--- src/rtl/imem_loader_if.sv ---
// Bus bundle between the UART-driven instruction-memory loader and its surroundings.
// master: the loader itself; slave: the UART/CPU/memory side that drives start, rx_* and cpu_addr.
interface imem_loader_if #(
  parameter int DATA_WIDTH = 32,
  parameter int ADDR_WIDTH = 6
);
  logic                  start;
  logic                  rx_valid;
  logic [7:0]            rx_data;
  logic [ADDR_WIDTH-1:0] cpu_addr;
  logic [ADDR_WIDTH-1:0] mem_addr;
  logic [DATA_WIDTH-1:0] mem_data;
  logic                  mem_we;
  logic                  cpu_stall;
  logic                  done;
  logic                  err;

  modport master (
    input  start, rx_valid, rx_data, cpu_addr,
    output mem_addr, mem_data, mem_we, cpu_stall, done, err
  );

  modport slave (
    output start, rx_valid, rx_data, cpu_addr,
    input  mem_addr, mem_data, mem_we, cpu_stall, done, err
  );
endinterface

--- src/rtl/imem_loader.sv ---
// Loads a program into instruction memory from a UART byte stream: header word count, then little-endian words.
// Optional trailing XOR checksum byte when IMEM_LOADER_CHECKSUM_EN is defined.
module imem_loader #(
  parameter int DATA_WIDTH = 32,
  parameter int ADDR_WIDTH = 6
) (
  input logic          clk,
  input logic          rst,
  imem_loader_if.master bus
);
  localparam int unsigned DEPTH = 2 ** ADDR_WIDTH;

`ifdef IMEM_LOADER_CHECKSUM_EN
  typedef enum logic [2:0] {IDLE, HDR, LOAD, CHK, DONE} state_t;
`else
  typedef enum logic [1:0] {IDLE, HDR, LOAD, DONE} state_t;
`endif

  state_t                state, state_next;
  logic [ADDR_WIDTH-1:0] word_idx;
  logic [ADDR_WIDTH-1:0] last_idx;
  logic [ADDR_WIDTH-1:0] hdr_last;
  logic [1:0]            byte_cnt;
  logic [23:0]           asm_reg;
  logic [DATA_WIDTH-1:0] mem_data_q;
  logic                  mem_we_q;
  logic                  byte_acc;
  logic                  word_done;
  logic                  last_word;

  assign byte_acc  = bus.rx_valid && (state == LOAD);
  assign word_done = byte_acc && (byte_cnt == 2'd3);
  // word_idx already points at the word being assembled, so this flags the final word.
  assign last_word = word_done && (word_idx == last_idx);

  assign bus.mem_we   = mem_we_q;
  assign bus.mem_data = mem_data_q;
  assign bus.mem_addr = bus.cpu_stall ? word_idx : bus.cpu_addr;

  // Header byte to index of the final word; 0 or an oversize count means a full memory.
  always_comb begin
    hdr_last = ADDR_WIDTH'(DEPTH - 1);
    if (bus.rx_data != 8'd0 && 32'(bus.rx_data) <= DEPTH)
      hdr_last = ADDR_WIDTH'(32'(bus.rx_data) - 32'd1);
  end

  // NOTE: every output of this block gets a default first so no path can infer a latch.
  always_comb begin
    state_next    = state;
    bus.done      = 1'b0;
    bus.cpu_stall = 1'b1;
    unique case (state)
      IDLE: begin
        bus.cpu_stall = 1'b0;
        if (bus.start) state_next = HDR;
      end
      HDR:  if (bus.rx_valid) state_next = LOAD;
`ifdef IMEM_LOADER_CHECKSUM_EN
      LOAD: if (last_word) state_next = CHK;
      CHK:  if (bus.rx_valid) state_next = DONE;
`else
      LOAD: if (last_word) state_next = DONE;
`endif
      DONE: begin
        bus.done   = 1'b1;
        state_next = IDLE;
      end
      default: state_next = IDLE;
    endcase
  end

  // NOTE: sequential state uses non-blocking assignments only, so every register sees pre-edge values.
  always_ff @(posedge clk or posedge rst) begin
    if (rst) begin
      state      <= IDLE;
      word_idx   <= '0;
      last_idx   <= '0;
      byte_cnt   <= '0;
      asm_reg    <= '0;
      mem_data_q <= '0;
      mem_we_q   <= 1'b0;
    end else begin
      state    <= state_next;
      mem_we_q <= word_done;
      if (state == IDLE && bus.start) begin
        word_idx <= '0;
        byte_cnt <= '0;
        asm_reg  <= '0;
      end
      if (state == HDR && bus.rx_valid) last_idx <= hdr_last;
      if (byte_acc) begin
        byte_cnt <= byte_cnt + 2'd1;
        unique case (byte_cnt)
          2'd0: asm_reg[7:0]   <= bus.rx_data;
          2'd1: asm_reg[15:8]  <= bus.rx_data;
          2'd2: asm_reg[23:16] <= bus.rx_data;
          2'd3: mem_data_q     <= {bus.rx_data, asm_reg};
          default: ;
        endcase
      end
      // Advance after the write cycle; holding at the final index keeps it in range.
      if (mem_we_q && word_idx != last_idx) word_idx <= word_idx + 1'b1;
    end
  end

`ifdef IMEM_LOADER_CHECKSUM_EN
  logic [7:0] xor_q;
  logic       err_q;

  always_ff @(posedge clk or posedge rst) begin
    if (rst) begin
      xor_q <= 8'd0;
      err_q <= 1'b0;
    end else begin
      if (state == IDLE && bus.start) begin
        xor_q <= 8'd0;
        err_q <= 1'b0;
      end
      if (byte_acc) xor_q <= xor_q ^ bus.rx_data;
      if (state == CHK && bus.rx_valid && bus.rx_data != xor_q) err_q <= 1'b1;
    end
  end

  assign bus.err = err_q;
`else
  assign bus.err = 1'b0;
`endif
endmodule

--- src/flat_wrapper.sv ---
// flat-port wrapper written by rule: the top's interface ports become plain ports
module imem_loader_flat 
#(
  parameter int DATA_WIDTH = 32,
  parameter int ADDR_WIDTH = 6
)
  (clk, rst, bus_start, bus_rx_valid, bus_rx_data, bus_cpu_addr, bus_mem_addr, bus_mem_data, bus_mem_we, bus_cpu_stall, bus_done, bus_err);
  imem_loader_if #(.DATA_WIDTH(DATA_WIDTH), .ADDR_WIDTH(ADDR_WIDTH)) bus_i ();
  input logic clk;
  input logic rst;
  input wire logic [$bits(bus_i.start)-1:0] bus_start;
  input wire logic [$bits(bus_i.rx_valid)-1:0] bus_rx_valid;
  input wire logic [$bits(bus_i.rx_data)-1:0] bus_rx_data;
  input wire logic [$bits(bus_i.cpu_addr)-1:0] bus_cpu_addr;
  output wire logic [$bits(bus_i.mem_addr)-1:0] bus_mem_addr;
  output wire logic [$bits(bus_i.mem_data)-1:0] bus_mem_data;
  output wire logic [$bits(bus_i.mem_we)-1:0] bus_mem_we;
  output wire logic [$bits(bus_i.cpu_stall)-1:0] bus_cpu_stall;
  output wire logic [$bits(bus_i.done)-1:0] bus_done;
  output wire logic [$bits(bus_i.err)-1:0] bus_err;
  assign bus_i.start = bus_start;
  assign bus_i.rx_valid = bus_rx_valid;
  assign bus_i.rx_data = bus_rx_data;
  assign bus_i.cpu_addr = bus_cpu_addr;
  assign bus_mem_addr = bus_i.mem_addr;
  assign bus_mem_data = bus_i.mem_data;
  assign bus_mem_we = bus_i.mem_we;
  assign bus_cpu_stall = bus_i.cpu_stall;
  assign bus_done = bus_i.done;
  assign bus_err = bus_i.err;
  imem_loader #(.DATA_WIDTH(DATA_WIDTH), .ADDR_WIDTH(ADDR_WIDTH)) u_core (.clk(clk), .rst(rst), .bus(bus_i));
endmodule
--- config.mk ---
export PLATFORM = ihp-sg13g2
export DESIGN_NAME = imem_loader_flat
export DESIGN_NICKNAME = d
export VERILOG_FILES = /design/src/rtl/imem_loader_if.sv /design/src/rtl/imem_loader.sv /design/src/flat_wrapper.sv
export SDC_FILE = /design/constraint.sdc
export NUM_CORES = 1
export LEC_CHECK = 0
export ABC_AREA = 1
export BUFFER_PORTS_ARGS = -buffer_cell sg13g2_buf_2
export CAP_MARGIN = 0
export CELL_PAD_IN_SITES_DETAIL_PLACEMENT = 1
export CELL_PAD_IN_SITES_GLOBAL_PLACEMENT = 2
export CORE_MARGIN = 20
export CORE_UTILIZATION = 38
export CTS_CLUSTER_DIAMETER = 200
export CTS_CLUSTER_SIZE = 4
export DETAILED_ROUTE_END_ITERATION = 12
export GPL_TIMING_DRIVEN = 0
export PLACE_DENSITY = 0.91
export SLEW_MARGIN = 15
export SYNTH_ARGS = -nofsm -noshare
export SYNTH_HDL_FRONTEND = slang
export SYNTH_SLANG_ARGS = --single-unit
export TNS_END_PERCENT = 50
--- constraint.sdc ---
create_clock -name clk -period 2.45 [get_ports clk]
set_input_delay 0.735 -clock clk [delete_from_list [all_inputs] [get_ports clk]]
set_output_delay 0.735 -clock clk [all_outputs]
set_load 0.1 [all_outputs]
; After elaboration in Yosys (flattened, before gate mapping)
; Index checks and enable logic that the tools add are counted.
[op_classes]
mux = 17
n_lt_le_gt_ge = 1
eq_ne = 11
n_reduce_logical = 14
n_addsub = 3
[op_table]
columns = cell, n
row1 = two-way mux 24 bit, 2
row2 = two-way mux 6 bit, 4
row3 = two-way mux 8 bit, 3
row4 = two-way mux 2 bit, 5
row5 = "equality test 2 bit, second input constant", 4
row6 = "<= comparator 8 x 7 -> 1 bit, second input constant", 1
row7 = case mux 2 bit (4 select lines), 1
row8 = nonzero test 8 bit, 1
row9 = logical AND 1 bit, 7
row10 = "adder 6 x 1 -> 6 bit, second input constant", 1
row11 = equality test 6 bit, 1
row12 = inequality test 6 bit, 1
row13 = "subtractor 6 x 1 -> 6 bit, second input constant", 1
row14 = "equality test 2 x 1 -> 1 bit, second input constant", 2
row15 = logical NOT 2 bit, 2
row16 = "inequality test 2 bit, second input constant", 2
row17 = nonzero test 2 bit, 2
row18 = AND reduction 3 bit, 1
row19 = "adder 2 x 1 -> 2 bit, second input constant", 1
row20 = two-way mux 1 bit, 2
row21 = "inequality test 2 x 1 -> 1 bit, second input constant", 1
row22 = AND reduction 2 bit, 1
[totals]
inputBits = 18
output_inout_bits = 42
ff_bits = 73
wordCells = 53

; Longest topological paths before layout
; Gate-level depths: netlist of run 1.
[logic_depth]
ltp_word = 6
mapped_depth = 9
depth_no_buf = 9

; Worst setup path after synthesis of run 1
; No wires, ideal clock.
[synth_timing]
path_type = input -> output
start = in bus_cpu_addr[0]
end = out bus_mem_addr[0]
t_arrival_ps = 1214
required_time_ps = 1715
slack_ps = 501
cell_stages = 2
n_path_buf = 0
cell_sequence = nand2_1 o21ai_1
[synth_via]
elab_chain_len = 1
[synth_rtl]
columns = element, line
row1 = "start, declared", flat_wrapper.sv:14  ; input wire logic [$bits(bus_i.cpu_addr)-1:0] bus_cpu_addr;
row2 = two-way mux 6 bit, imem_loader.sv:38  ; assign bus.mem_addr = bus.cpu_stall ? word_idx : bus.cpu_addr;
row3 = "end, declared", flat_wrapper.sv:15  ; output wire logic [$bits(bus_i.mem_addr)-1:0] bus_mem_addr;
; Every way passes these cells.

; Final worst setup path of run 1
[layout_timing]
start = reg u_core.state[1]
end = out bus_mem_addr[0]
[layout_via]
elab_chain_len = 2
[layout_rtl]
columns = element, line
row1 = "start, declared", imem_loader.sv:19  ; state_t state, state_next;
row2 = "start signal, assigned", imem_loader.sv:83  ; state <= state_next;
row3 = logical NOT 2 bit, imem_loader.sv:52  ; unique case (state)
row4 = two-way mux 6 bit, imem_loader.sv:38
; Every way passes these cells.

==> impl_metrics.toml, run 1 <==
[sta]
finalMaxSlewViolations = 0
hold_viol = 0
fmax_ghz = 0.465
fin_tns_setup_ns = 0
relSlewSlack = 0.892
layout_min_cycle_time_ns = 2.15
fin_ws_ns = 0.300
rsz0062_at_grt = "false"
min_period_over_period = 0.877
clock-skew-final_ns = 0.00870
tightest_slew_ns = 0.270
drv_fanout = 1
hold_ws_ns = 0.291
finalSetupViolations = 0

[cells_and_area]
drive_above_1_share = 0.213
area_growth_pct = 19.5
largest_register_ffs = 32
final_nets = 436
diodes = 0
final_util = 0.467

[critical_path]
reg2reg_depth = 6
crit_slowest_cell = "buf_2"
crit_path_max_fanout = 8
max_stage_delay_ns = 0.24
crit_required_ns = 1.71
worst_path_most_repeated_cell = "buf_1"
start_kind = "flip-flop"
crit_type = "flip-flop to output port"
arrival_ns = 1.41
path_cells = "nor2_1 -> buf_1 -> buf_1 -> nand2_1 -> o21ai_1 -> buf_2"
crit_path_end_kind = "output port"

[logic_synthesis]
synth-main-ff-cell = "dfrbpq_1"
ys_warn_count = 1
synth_compound_area_frac = 0.0700
syn_nets = 334
ys_seq_elements = 73
synth-seq-area-share = 0.613
avgSynthCellArea_um2 = 18.5
yosys.area.top_type = "dfrbpq_1"
synth_top_area_share = 0.613
synth_area_leaders = "dfrbpq_1 (61%), mux2_1 (7.5%), o21ai_1 (6.8%)"
syn_inst = 316
synth_most_common_cell = "dfrbpq_1"
synth_xor_area_frac = 0.00746
synth_comb_area_leader = "simple AND/OR/NAND/NOR gates"
yosys.area_share.simple = 0.186
syn_area_um2 = 5840
yosysUniqueCellTypes = 21
synth_common_cells = "dfrbpq_1 (73), nand2_1 (50), o21ai_1 (44)"
synth_mux_area_frac = 0.0746

[routing]
drtPass1Iterations = 4
wl_metal2_mm = 7.01
num_vias = 2588
wl_metal3_mm = 4.97
wl_per_cell_um = 28.8
drc = 0
ant_nets = 0
vias_per_cell = 6.12
route.metal4.wl_um = 212
drtIter0Drc = 115
totalWireLength_mm = 12.2

[clocking]
cts-root-buf = "buf_4"
cts.sinks = 73
postCtsSetupBuffers = 0
cts_buffers = 17
clk_latency_ns = 0.34
cts_max_path_buffers = 2
cts_max_level = 4
hold_buffers = 0
clkSlewWorstSetupHoldPaths_ns = 0.03
cts-resized-gates = 0
cts_tree = "built"

[min_path]
worst_hold_path.num_cells = 2
hold_class = "flip-flop to flip-flop"

[placed_design]
hpwl_mm = 9.42
routabilityCongestion = 0.484
port_buffers = 58
place_ws_ns = 0.521

[global_route]
grt_max_degree = 17
antenna_found_initial = 0
grt_pass1_vias = 2735
grt_usage = 0.0646
overflow = 0
grt_pass1_wl_mm = 19.1

[floorplanning]
fp.dieW_um = 164
n_tap_cell = 0
floorplan.rows = 32
ios = 60
core-area_um2 = 14900
start_util = 0.391
die_y_um = 164
design.die.area_um2 = 26900

[pwr]
switching_share = 0.368
p_seq_frac = 0.485
switching_power_w = 0.00178
ir_drop_v = 0.00888
power.density_nw_per_um2 = 693
p_leak_nw = 498
intPower_w = 0.00306
clock_power_share = 0.171
p_comb_frac = 0.344

[run_status]
violations = "max-fanout violations"
outcome = "finished with violations"

[run]
max-cap-violations = 0
==> cell families (layout without fill, tap and decap cells) <==
| logic type | count (synthesis) | after routing |
|---|---|---|
| flops | 73 | 73 |
| buf+inv | 39 | 146 |
| other cells | 1 | 1 |
| compound gates | 45 | 45 |
| xor+xnor | 3 | 3 |
| simple gates | 131 | 131 |
| mux | 24 | 24 |
==> final cells by class <==
type                            count  area, um^2
Buffer                             13         134
Clock buffer                       17         392
Clock inverter                      7        38.1
Fill cell                        1002        7950
Inverter                           26         143
Multi-Input combinational cell    203        1970
Sequential cell                    73        3580
Tie cell                            1        7.26
Timing Repair Buffer               83         708
==> critical path: cells and delay by family (launching register included) <==
family	cells	cell delay, ns
compound gates	1	0.05
buf+inv	3	0.55
flops	1	0.22
simple gates	2	0.26
==> power by group through the flow <==
stage               Clock, W  Combinational [W]  Sequential, W
finish              0.000826            0.00166        0.00235
CTS                 0.000832            0.00168        0.00235
detailed placement         0            0.00167        0.00237
floorplan                  0           0.000526        0.00312
global placement           0            0.00163        0.00236
global route        0.000879            0.00175        0.00238
==> layout by cell type, fill, tap and decap left out <==
cell	Yosys	layout
buf_2	2	60
nor3_1	5	5
tielo	1	1
inv_2	1	1
o21ai_1	44	44
inv_1	25	32
nand2_2	5	5
nor2_1	20	20
nor2b_2	1	1
buf_1	6	31
nor2_2	1	1
mux2_1	24	24
xor2_1	2	2
nand2b_1	2	2
xnor2_1	1	1
nand3_1	41	41
nand4_1	6	6
nand2_1	50	50
dfrbpq_1	73	73
a21oi_1	1	1
buf_8	0	16
buf_4	5	6
==> final timing paths <==
path | from | endpoint | slack, ns
min in group asynchronous | rst | u_core.state[1] | 0.78
max in group asynchronous | rst | u_core.asm_reg[16] | 0.90
setup / recovery | u_core.state[1] | bus_mem_addr[0] | 0.30
setup reg to reg | u_core.state[1] | u_core.bus.mem_data[6] | 1.08
hold reg to reg | u_core.bus.mem_data[29] | u_core.bus.mem_data[29] | 0.29
hold / removal | u_core.bus.mem_data[29] | u_core.bus.mem_data[29] | 0.29
==> per-layer routing <==
| metal | vias up | track usage | part of all wire |
|---|---|---|---|
| Metal1 | 1328 | - | - |
| Metal2 | 1216 | 0.173 | 0.58 |
| Metal3 | 44 | 0.0950 | 0.41 |
| Metal4 | 0 | 0 | 0.017 |
| Metal5 | - | 0 | 0 |
==> stage by stage <==
stage	instance area [um^2]	std cells	power, W
6_report	6970	423	0.00483
5_1_grt	6970	423	0.00502
4_1_cts	6970	423	0.00487
3_5_place_dp	6540	399	0.00404
3_3_place_gp	6360	374	0.00398
2_1_floorplan	5840	316	0.00364
Note: power is estimated with default switching activity, not from simulation.
==> run 2: changes to the inputs <==
--- a/config.mk
+++ b/config.mk
@@ -7,16 +7,17 @@
 export LEC_CHECK = 0
 export ABC_AREA = 1
 export BUFFER_PORTS_ARGS = -buffer_cell sg13g2_buf_2
-export CAP_MARGIN = 0
+export CAP_MARGIN = 30
 export CELL_PAD_IN_SITES_DETAIL_PLACEMENT = 1
 export CELL_PAD_IN_SITES_GLOBAL_PLACEMENT = 2
 export CORE_MARGIN = 20
-export CORE_UTILIZATION = 38
+export CORE_UTILIZATION = 39
+export CTS_BUF_LIST = sg13g2_buf_4 sg13g2_buf_8
 export CTS_CLUSTER_DIAMETER = 200
 export CTS_CLUSTER_SIZE = 4
 export DETAILED_ROUTE_END_ITERATION = 12
 export GPL_TIMING_DRIVEN = 0
-export PLACE_DENSITY = 0.91
+export PLACE_DENSITY = 0.93
 export SLEW_MARGIN = 15
 export SYNTH_ARGS = -nofsm -noshare
 export SYNTH_HDL_FRONTEND = slang
==> run 2 against run 1 <==
The flow still finishes with violations (max-fanout violations). Clock skew is 0.0059 ns lower. Combinational power about the same. Total power decreased by 0.27%. First-iteration DRC count down 16%. Setup slack worse by 0.027 ns. Die area shrank 1.9%. Count of clock-buffer cells in the layout unchanged. Sequential power about the same. Wire length shrank 3.1%. Flip-flop and latch count did not move. Global-route usage is 0.15 points lower. Critical endpoint unchanged.
==> impl_metrics.toml, run 2 (synthesis gave the netlist of run 1 again) <==
[global_route]
grt_usage = 0.0632
antenna_found_initial = 0
overflow = 0
grt_max_degree = 17
grt_pass1_vias = 2744
grt_pass1_wl_mm = 18.5

[floorplanning]
n_tap_cell = 0
fp.dieW_um = 162
ios = 60
start_util = 0.408
design.die.area_um2 = 26300
floorplan.rows = 31
die_y_um = 162
core-area_um2 = 14300

[clocking]
cts_max_path_buffers = 2
cts-root-buf = "buf_4"
cts_max_level = 4
hold_buffers = 0
cts_buffers = 17
cts_tree = "built"
cts-resized-gates = 0
clk_latency_ns = 0.33
cts.sinks = 73
postCtsSetupBuffers = 0
clkSlewWorstSetupHoldPaths_ns = 0.03

[critical_path]
crit_type = "flip-flop to output port"
max_stage_delay_ns = 0.23
worst_path_most_repeated_cell = "buf_1"
crit_path_end_kind = "output port"
path_depth = 6
cp_num_buf_inv = 3
path_cells = "nor2_1 -> buf_1 -> buf_1 -> nand2_1 -> o21ai_1 -> buf_2"
crit_slowest_cell = "buf_2"
crit_path_max_fanout = 8
cp_top_family = "buffers and inverters"
arrival_ns = 1.44
start_kind = "flip-flop"
reg2reg_depth = 6
crit_required_ns = 1.71

[pwr]
intPower_w = 0.00306
p_comb_frac = 0.345
switching_share = 0.366
switching_power_w = 0.00176
p_seq_frac = 0.487
clock_power_share = 0.169
ir_drop_v = 0.00770
power.density_nw_per_um2 = 692
p_leak_nw = 455

[routing]
vias_per_cell = 6.11
ant_nets = 0
num_vias = 2580
drtIter0Drc = 97
wl_metal3_mm = 4.94
top_layer = "Metal4"
drtPass1Iterations = 4
totalWireLength_mm = 11.8
route.metal4.wl_um = 91
wl_per_cell_um = 28.0
wl_metal2_mm = 6.79
drc = 0

[cells_and_area]
final_cells = 422
area_growth_pct = 19.4
final_cell_area_um2 = 6970
drive_above_1_share = 0.213
final_nets = 435
final_common_cell = "dfrbpq_1"
largest_register_ffs = 32
layout_common_cells = "dfrbpq_1 (73), buf_2 (60), nand2_1 (50)"
diodes = 0

[placed_design]
routabilityCongestion = 0.484
port_buffers = 58
place_ws_ns = 0.570
dp.cells = 398
hpwl_mm = 9.18
postPlaceCellArea_um2 = 6540

[min_path]
hold_class = "flip-flop to flip-flop"
worst_hold_path.num_cells = 2

[sta]
clock-skew-final_ns = 0.00282
layout_min_cycle_time_ns = 2.18
min_period_over_period = 0.888
relSlewSlack = 0.898
finalSetupViolations = 0
hold_viol = 0
fin_tns_setup_ns = 0
tightest_slew_ns = 0.255
hold_ws_ns = 0.294
fmax_ghz = 0.459
rsz0062_at_grt = "false"
drv_fanout = 1
fin_ws_ns = 0.274
finalMaxSlewViolations = 0

[run_status]
outcome = "finished with violations"
violations = "max-fanout violations"

[run]
max-cap-violations = 0
## run 2: changes by cell type in the layout (fill, tap and decap cells not counted)
cell   before  now
buf_1      31   30
## run 2: worst min-delay path, stage by stage (launching register included)
cell and delay [ns]:
dfrbpq_1 0.18, nand2_1 0.04, o21ai_1 0.04
## run 2: through the flow
stage / utilization / total power, W
floorplan: - / 0.00364
global placement: 0.445 / 0.00398
detailed placement: 0.457 / 0.00404
CTS: 0.488 / 0.00486
global route: 0.488 / 0.00501
finish: 0.488 / 0.00482
## run 2: metal layers
metal | vias to the layer above | global-route usage
Metal5 | - | 0
Metal1 | 1334 | -
Metal2 | 1221 | 0.166
Metal4 | 0 | 0
Metal3 | 25 | 0.0953
## run 2: final cells by class
class                   count  area [um^2]
fillers                   958         7320
repair buffers             82          700
inverters                  26          143
plain buffers              13          134
clock inverters             7         38.1
flip-flops and latches     73         3580
clock buffers              17          392
multi-input cells         203         1970
tie cells                   1         7.26
## run 2: path summary, 6_finish.rpt
path                                    startpoint                      end  slack [ns]
max                                u_core.state[1]          bus_mem_addr[0]        0.27
min                        u_core.bus.mem_data[24]  u_core.bus.mem_data[24]        0.29
max reg2reg                        u_core.state[1]   u_core.bus.mem_data[7]        1.11
min reg2reg                u_core.bus.mem_data[24]  u_core.bus.mem_data[24]        0.29
max in group asynchronous                      rst  u_core.bus.mem_data[12]        1.15
min in group asynchronous                      rst       u_core.word_idx[4]        0.90
## run 2: power groups by stage
stage	combinational, W	sequential (W)	clock, W
after floorplan	0.000526	0.00312	0
after CTS	0.00168	0.00235	0.000828
after detailed placement	0.00168	0.00237	0
final	0.00166	0.00235	0.000813
after global placement	0.00163	0.00236	0
after global routing	0.00175	0.00238	0.000877
==> run 3: changes to the inputs <==
--- a/config.mk
+++ b/config.mk
@@ -11,13 +11,13 @@
 export CELL_PAD_IN_SITES_DETAIL_PLACEMENT = 1
 export CELL_PAD_IN_SITES_GLOBAL_PLACEMENT = 2
 export CORE_MARGIN = 20
-export CORE_UTILIZATION = 39
+export CORE_UTILIZATION = 35
 export CTS_BUF_LIST = sg13g2_buf_4 sg13g2_buf_8
 export CTS_CLUSTER_DIAMETER = 200
 export CTS_CLUSTER_SIZE = 4
 export DETAILED_ROUTE_END_ITERATION = 12
 export GPL_TIMING_DRIVEN = 0
-export PLACE_DENSITY = 0.93
+export PLACE_DENSITY = 0.88
 export SLEW_MARGIN = 15
 export SYNTH_ARGS = -nofsm -noshare
 export SYNTH_HDL_FRONTEND = slang
==> constraint.sdc (replaced) <==
create_clock -name clk -period 2 [get_ports clk]
set_input_delay 0.6 -clock clk [delete_from_list [all_inputs] [get_ports clk]]
set_output_delay 0.6 -clock clk [all_outputs]
set_load 0.1 [all_outputs]
==> run 3 against run 2 <==
The flow still finishes with violations (max-fanout violations). Sequential share of layout area shrank 0.21 points. Critical path depth is the same. Worst hold slack lost 0.0011 ns. Clock skew grew 0.0011 ns. Count of clock-buffer cells in the layout is the same. Flip-flop and latch count is the same. Die area grew 8.6%. Register-to-register slack lost 0.48 ns. Clock power grew 23%. Via count shrank 1.8%.
==> impl_metrics.toml, run 3 (synthesis gave the netlist of run 1 again) <==
[global_route]
overflow = 0
antenna_found_initial = 0
grt_max_degree = 17
grt_usage = 0.0593
grt_pass1_vias = 2789
grt_pass1_wl_mm = 18.9

[cells_and_area]
final_common_cell = "dfrbpq_1"
final_util = 0.436
diodes = 0
final_cell_area_um2 = 6990
drive_above_1_share = 0.220
final_nets = 435
largest_register_ffs = 32
area_growth_pct = 19.9
final_cells = 422
layout_common_cells = "dfrbpq_1 (73), buf_2 (57), nand2_1 (50)"
nFillCells = 1114

[clocking]
clkSlewWorstSetupHoldPaths_ns = 0.03
postCtsSetupBuffers = 0
cts-root-buf = "buf_4"
cts.sinks = 73
cts_max_path_buffers = 2
cts_max_level = 4
cts_buffers = 17
cts_tree = "built"
clk_latency_ns = 0.33

[floorplanning]
design.die.area_um2 = 28600
ios = 60
die_y_um = 169
core-area_um2 = 16000
n_tap_cell = 0
fp.dieW_um = 169
start_util = 0.364
floorplan.rows = 33

[placed_design]
port_buffers = 58
hpwl_mm = 9.19
dp.cells = 398
routabilityCongestion = 0.488
postPlaceCellArea_um2 = 6540

[sta]
clock-skew-final_ns = 0.00394
fmax_ghz = 0.548
drv_fanout = 1
rsz0062_at_grt = "false"
min_period_over_period = 0.913
layout_min_cycle_time_ns = 1.83
relSlewSlack = 0.890
fin_tns_setup_ns = 0
hold_viol = 0
tightest_slew_ns = 0.275
finalMaxSlewViolations = 0
finalSetupViolations = 0

[critical_path]
crit_path_end_kind = "output port"
crit_path_max_fanout = 8
crit_required_ns = 1.40
start_kind = "flip-flop"
crit_type = "flip-flop to output port"
arrival_ns = 1.23

[run_status]
outcome = "finished with violations"
violations = "max-fanout violations"

[routing]
wl_metal2_mm = 6.83
vias_per_cell = 6.00
drtIter0Drc = 103
num_vias = 2534
ant_nets = 0
wl_metal3_mm = 5.05
totalWireLength_mm = 12.0
drtPass1Iterations = 4
wl_per_cell_um = 28.4
route.metal4.wl_um = 97
drc = 0

[pwr]
ir_drop_v = 0.0108
p_leak_nw = 562
p_total_w = 0.00593
power.density_nw_per_um2 = 847

[run]
max-cap-violations = 0

[min_path]
hold_class = "flip-flop to flip-flop"
==> run 3: changes by cell type in the layout (fill, tap and decap cells not counted) <==
cell	delta
buf_4	+4
buf_2	-3
buf_1	-1
inv_1	-1
inv_2	+1
nor2_1	-1
nor2_2	+1
==> run 3: cell type report <==
class                   count  area [um^2]  share of cell area
tie cells                   1         7.26             0.00104
inverters                  26          145              0.0208
repair buffers             82          724               0.104
flip-flops and latches     73         3580               0.511
plain buffers              13          134              0.0192
clock buffers              17          392              0.0560
multi-input cells         203         1980               0.283
clock inverters             7         38.1             0.00545
==> run 3: critical path, cell delays in order (launching register included) <==
cell      delay, ns
dfrbpq_1       0.23
nor2_2         0.12
buf_1          0.12
buf_2          0.12
nand2_1        0.07
o21ai_1        0.05
buf_4          0.19
==> run 3: path summary, 6_finish.rpt <==
kind,slack [ns],start,depth (start not counted),end
worst max-delay path,0.17,u_core.state[1],6,bus_mem_addr[2]
worst min-delay path,0.29,u_core.asm_reg[1],2,u_core.asm_reg[1]
worst max register to register,0.63,u_core.state[1],6,u_core.asm_reg[3]
worst min register to register,0.29,u_core.asm_reg[1],2,u_core.asm_reg[1]
max in group asynchronous,0.47,rst,7,u_core.bus.mem_data[15]
min in group asynchronous,0.76,rst,4,u_core.bus.mem_data[5]
==> run 3: what timing repair did <==
item | in CTS | in global routing
setup endpoints to repair | 4 | 4
gates cloned | 0 | 0
gates resized for setup | 4 | 2
hold buffers | 0 | 0
==> run 3: per-stage QoR <==
step	setup WS [ns]	hold slack, ns
final	0.174	0.293
after floorplan	0.192	0.270
after detailed placement	0.0992	0.284
after global routing	0.0417	0.314
after global placement	0.235	0.280
after CTS	0.0260	0.295
==> run 3: power breakdown <==
group | internal (W) | total (W) | switching, W
sequential | 0.00268 | 0.00288 | 0.000195
clock | 0.000613 | 0.00100 | 0.000388
combinational | 0.000465 | 0.00205 | 0.00159
total | 0.00376 | 0.00593 | 0.00217
==> run 3: per-layer routing <==
| metal | vias to the layer above | track usage | share of wire |
|---|---|---|---|
| Metal1 | 1328 | - | - |
| Metal2 | 1181 | 0.152 | 0.57 |
| Metal5 | - | 0 | 0 |
| Metal4 | 0 | 0.000480 | 0.0081 |
| Metal3 | 25 | 0.0915 | 0.42 |
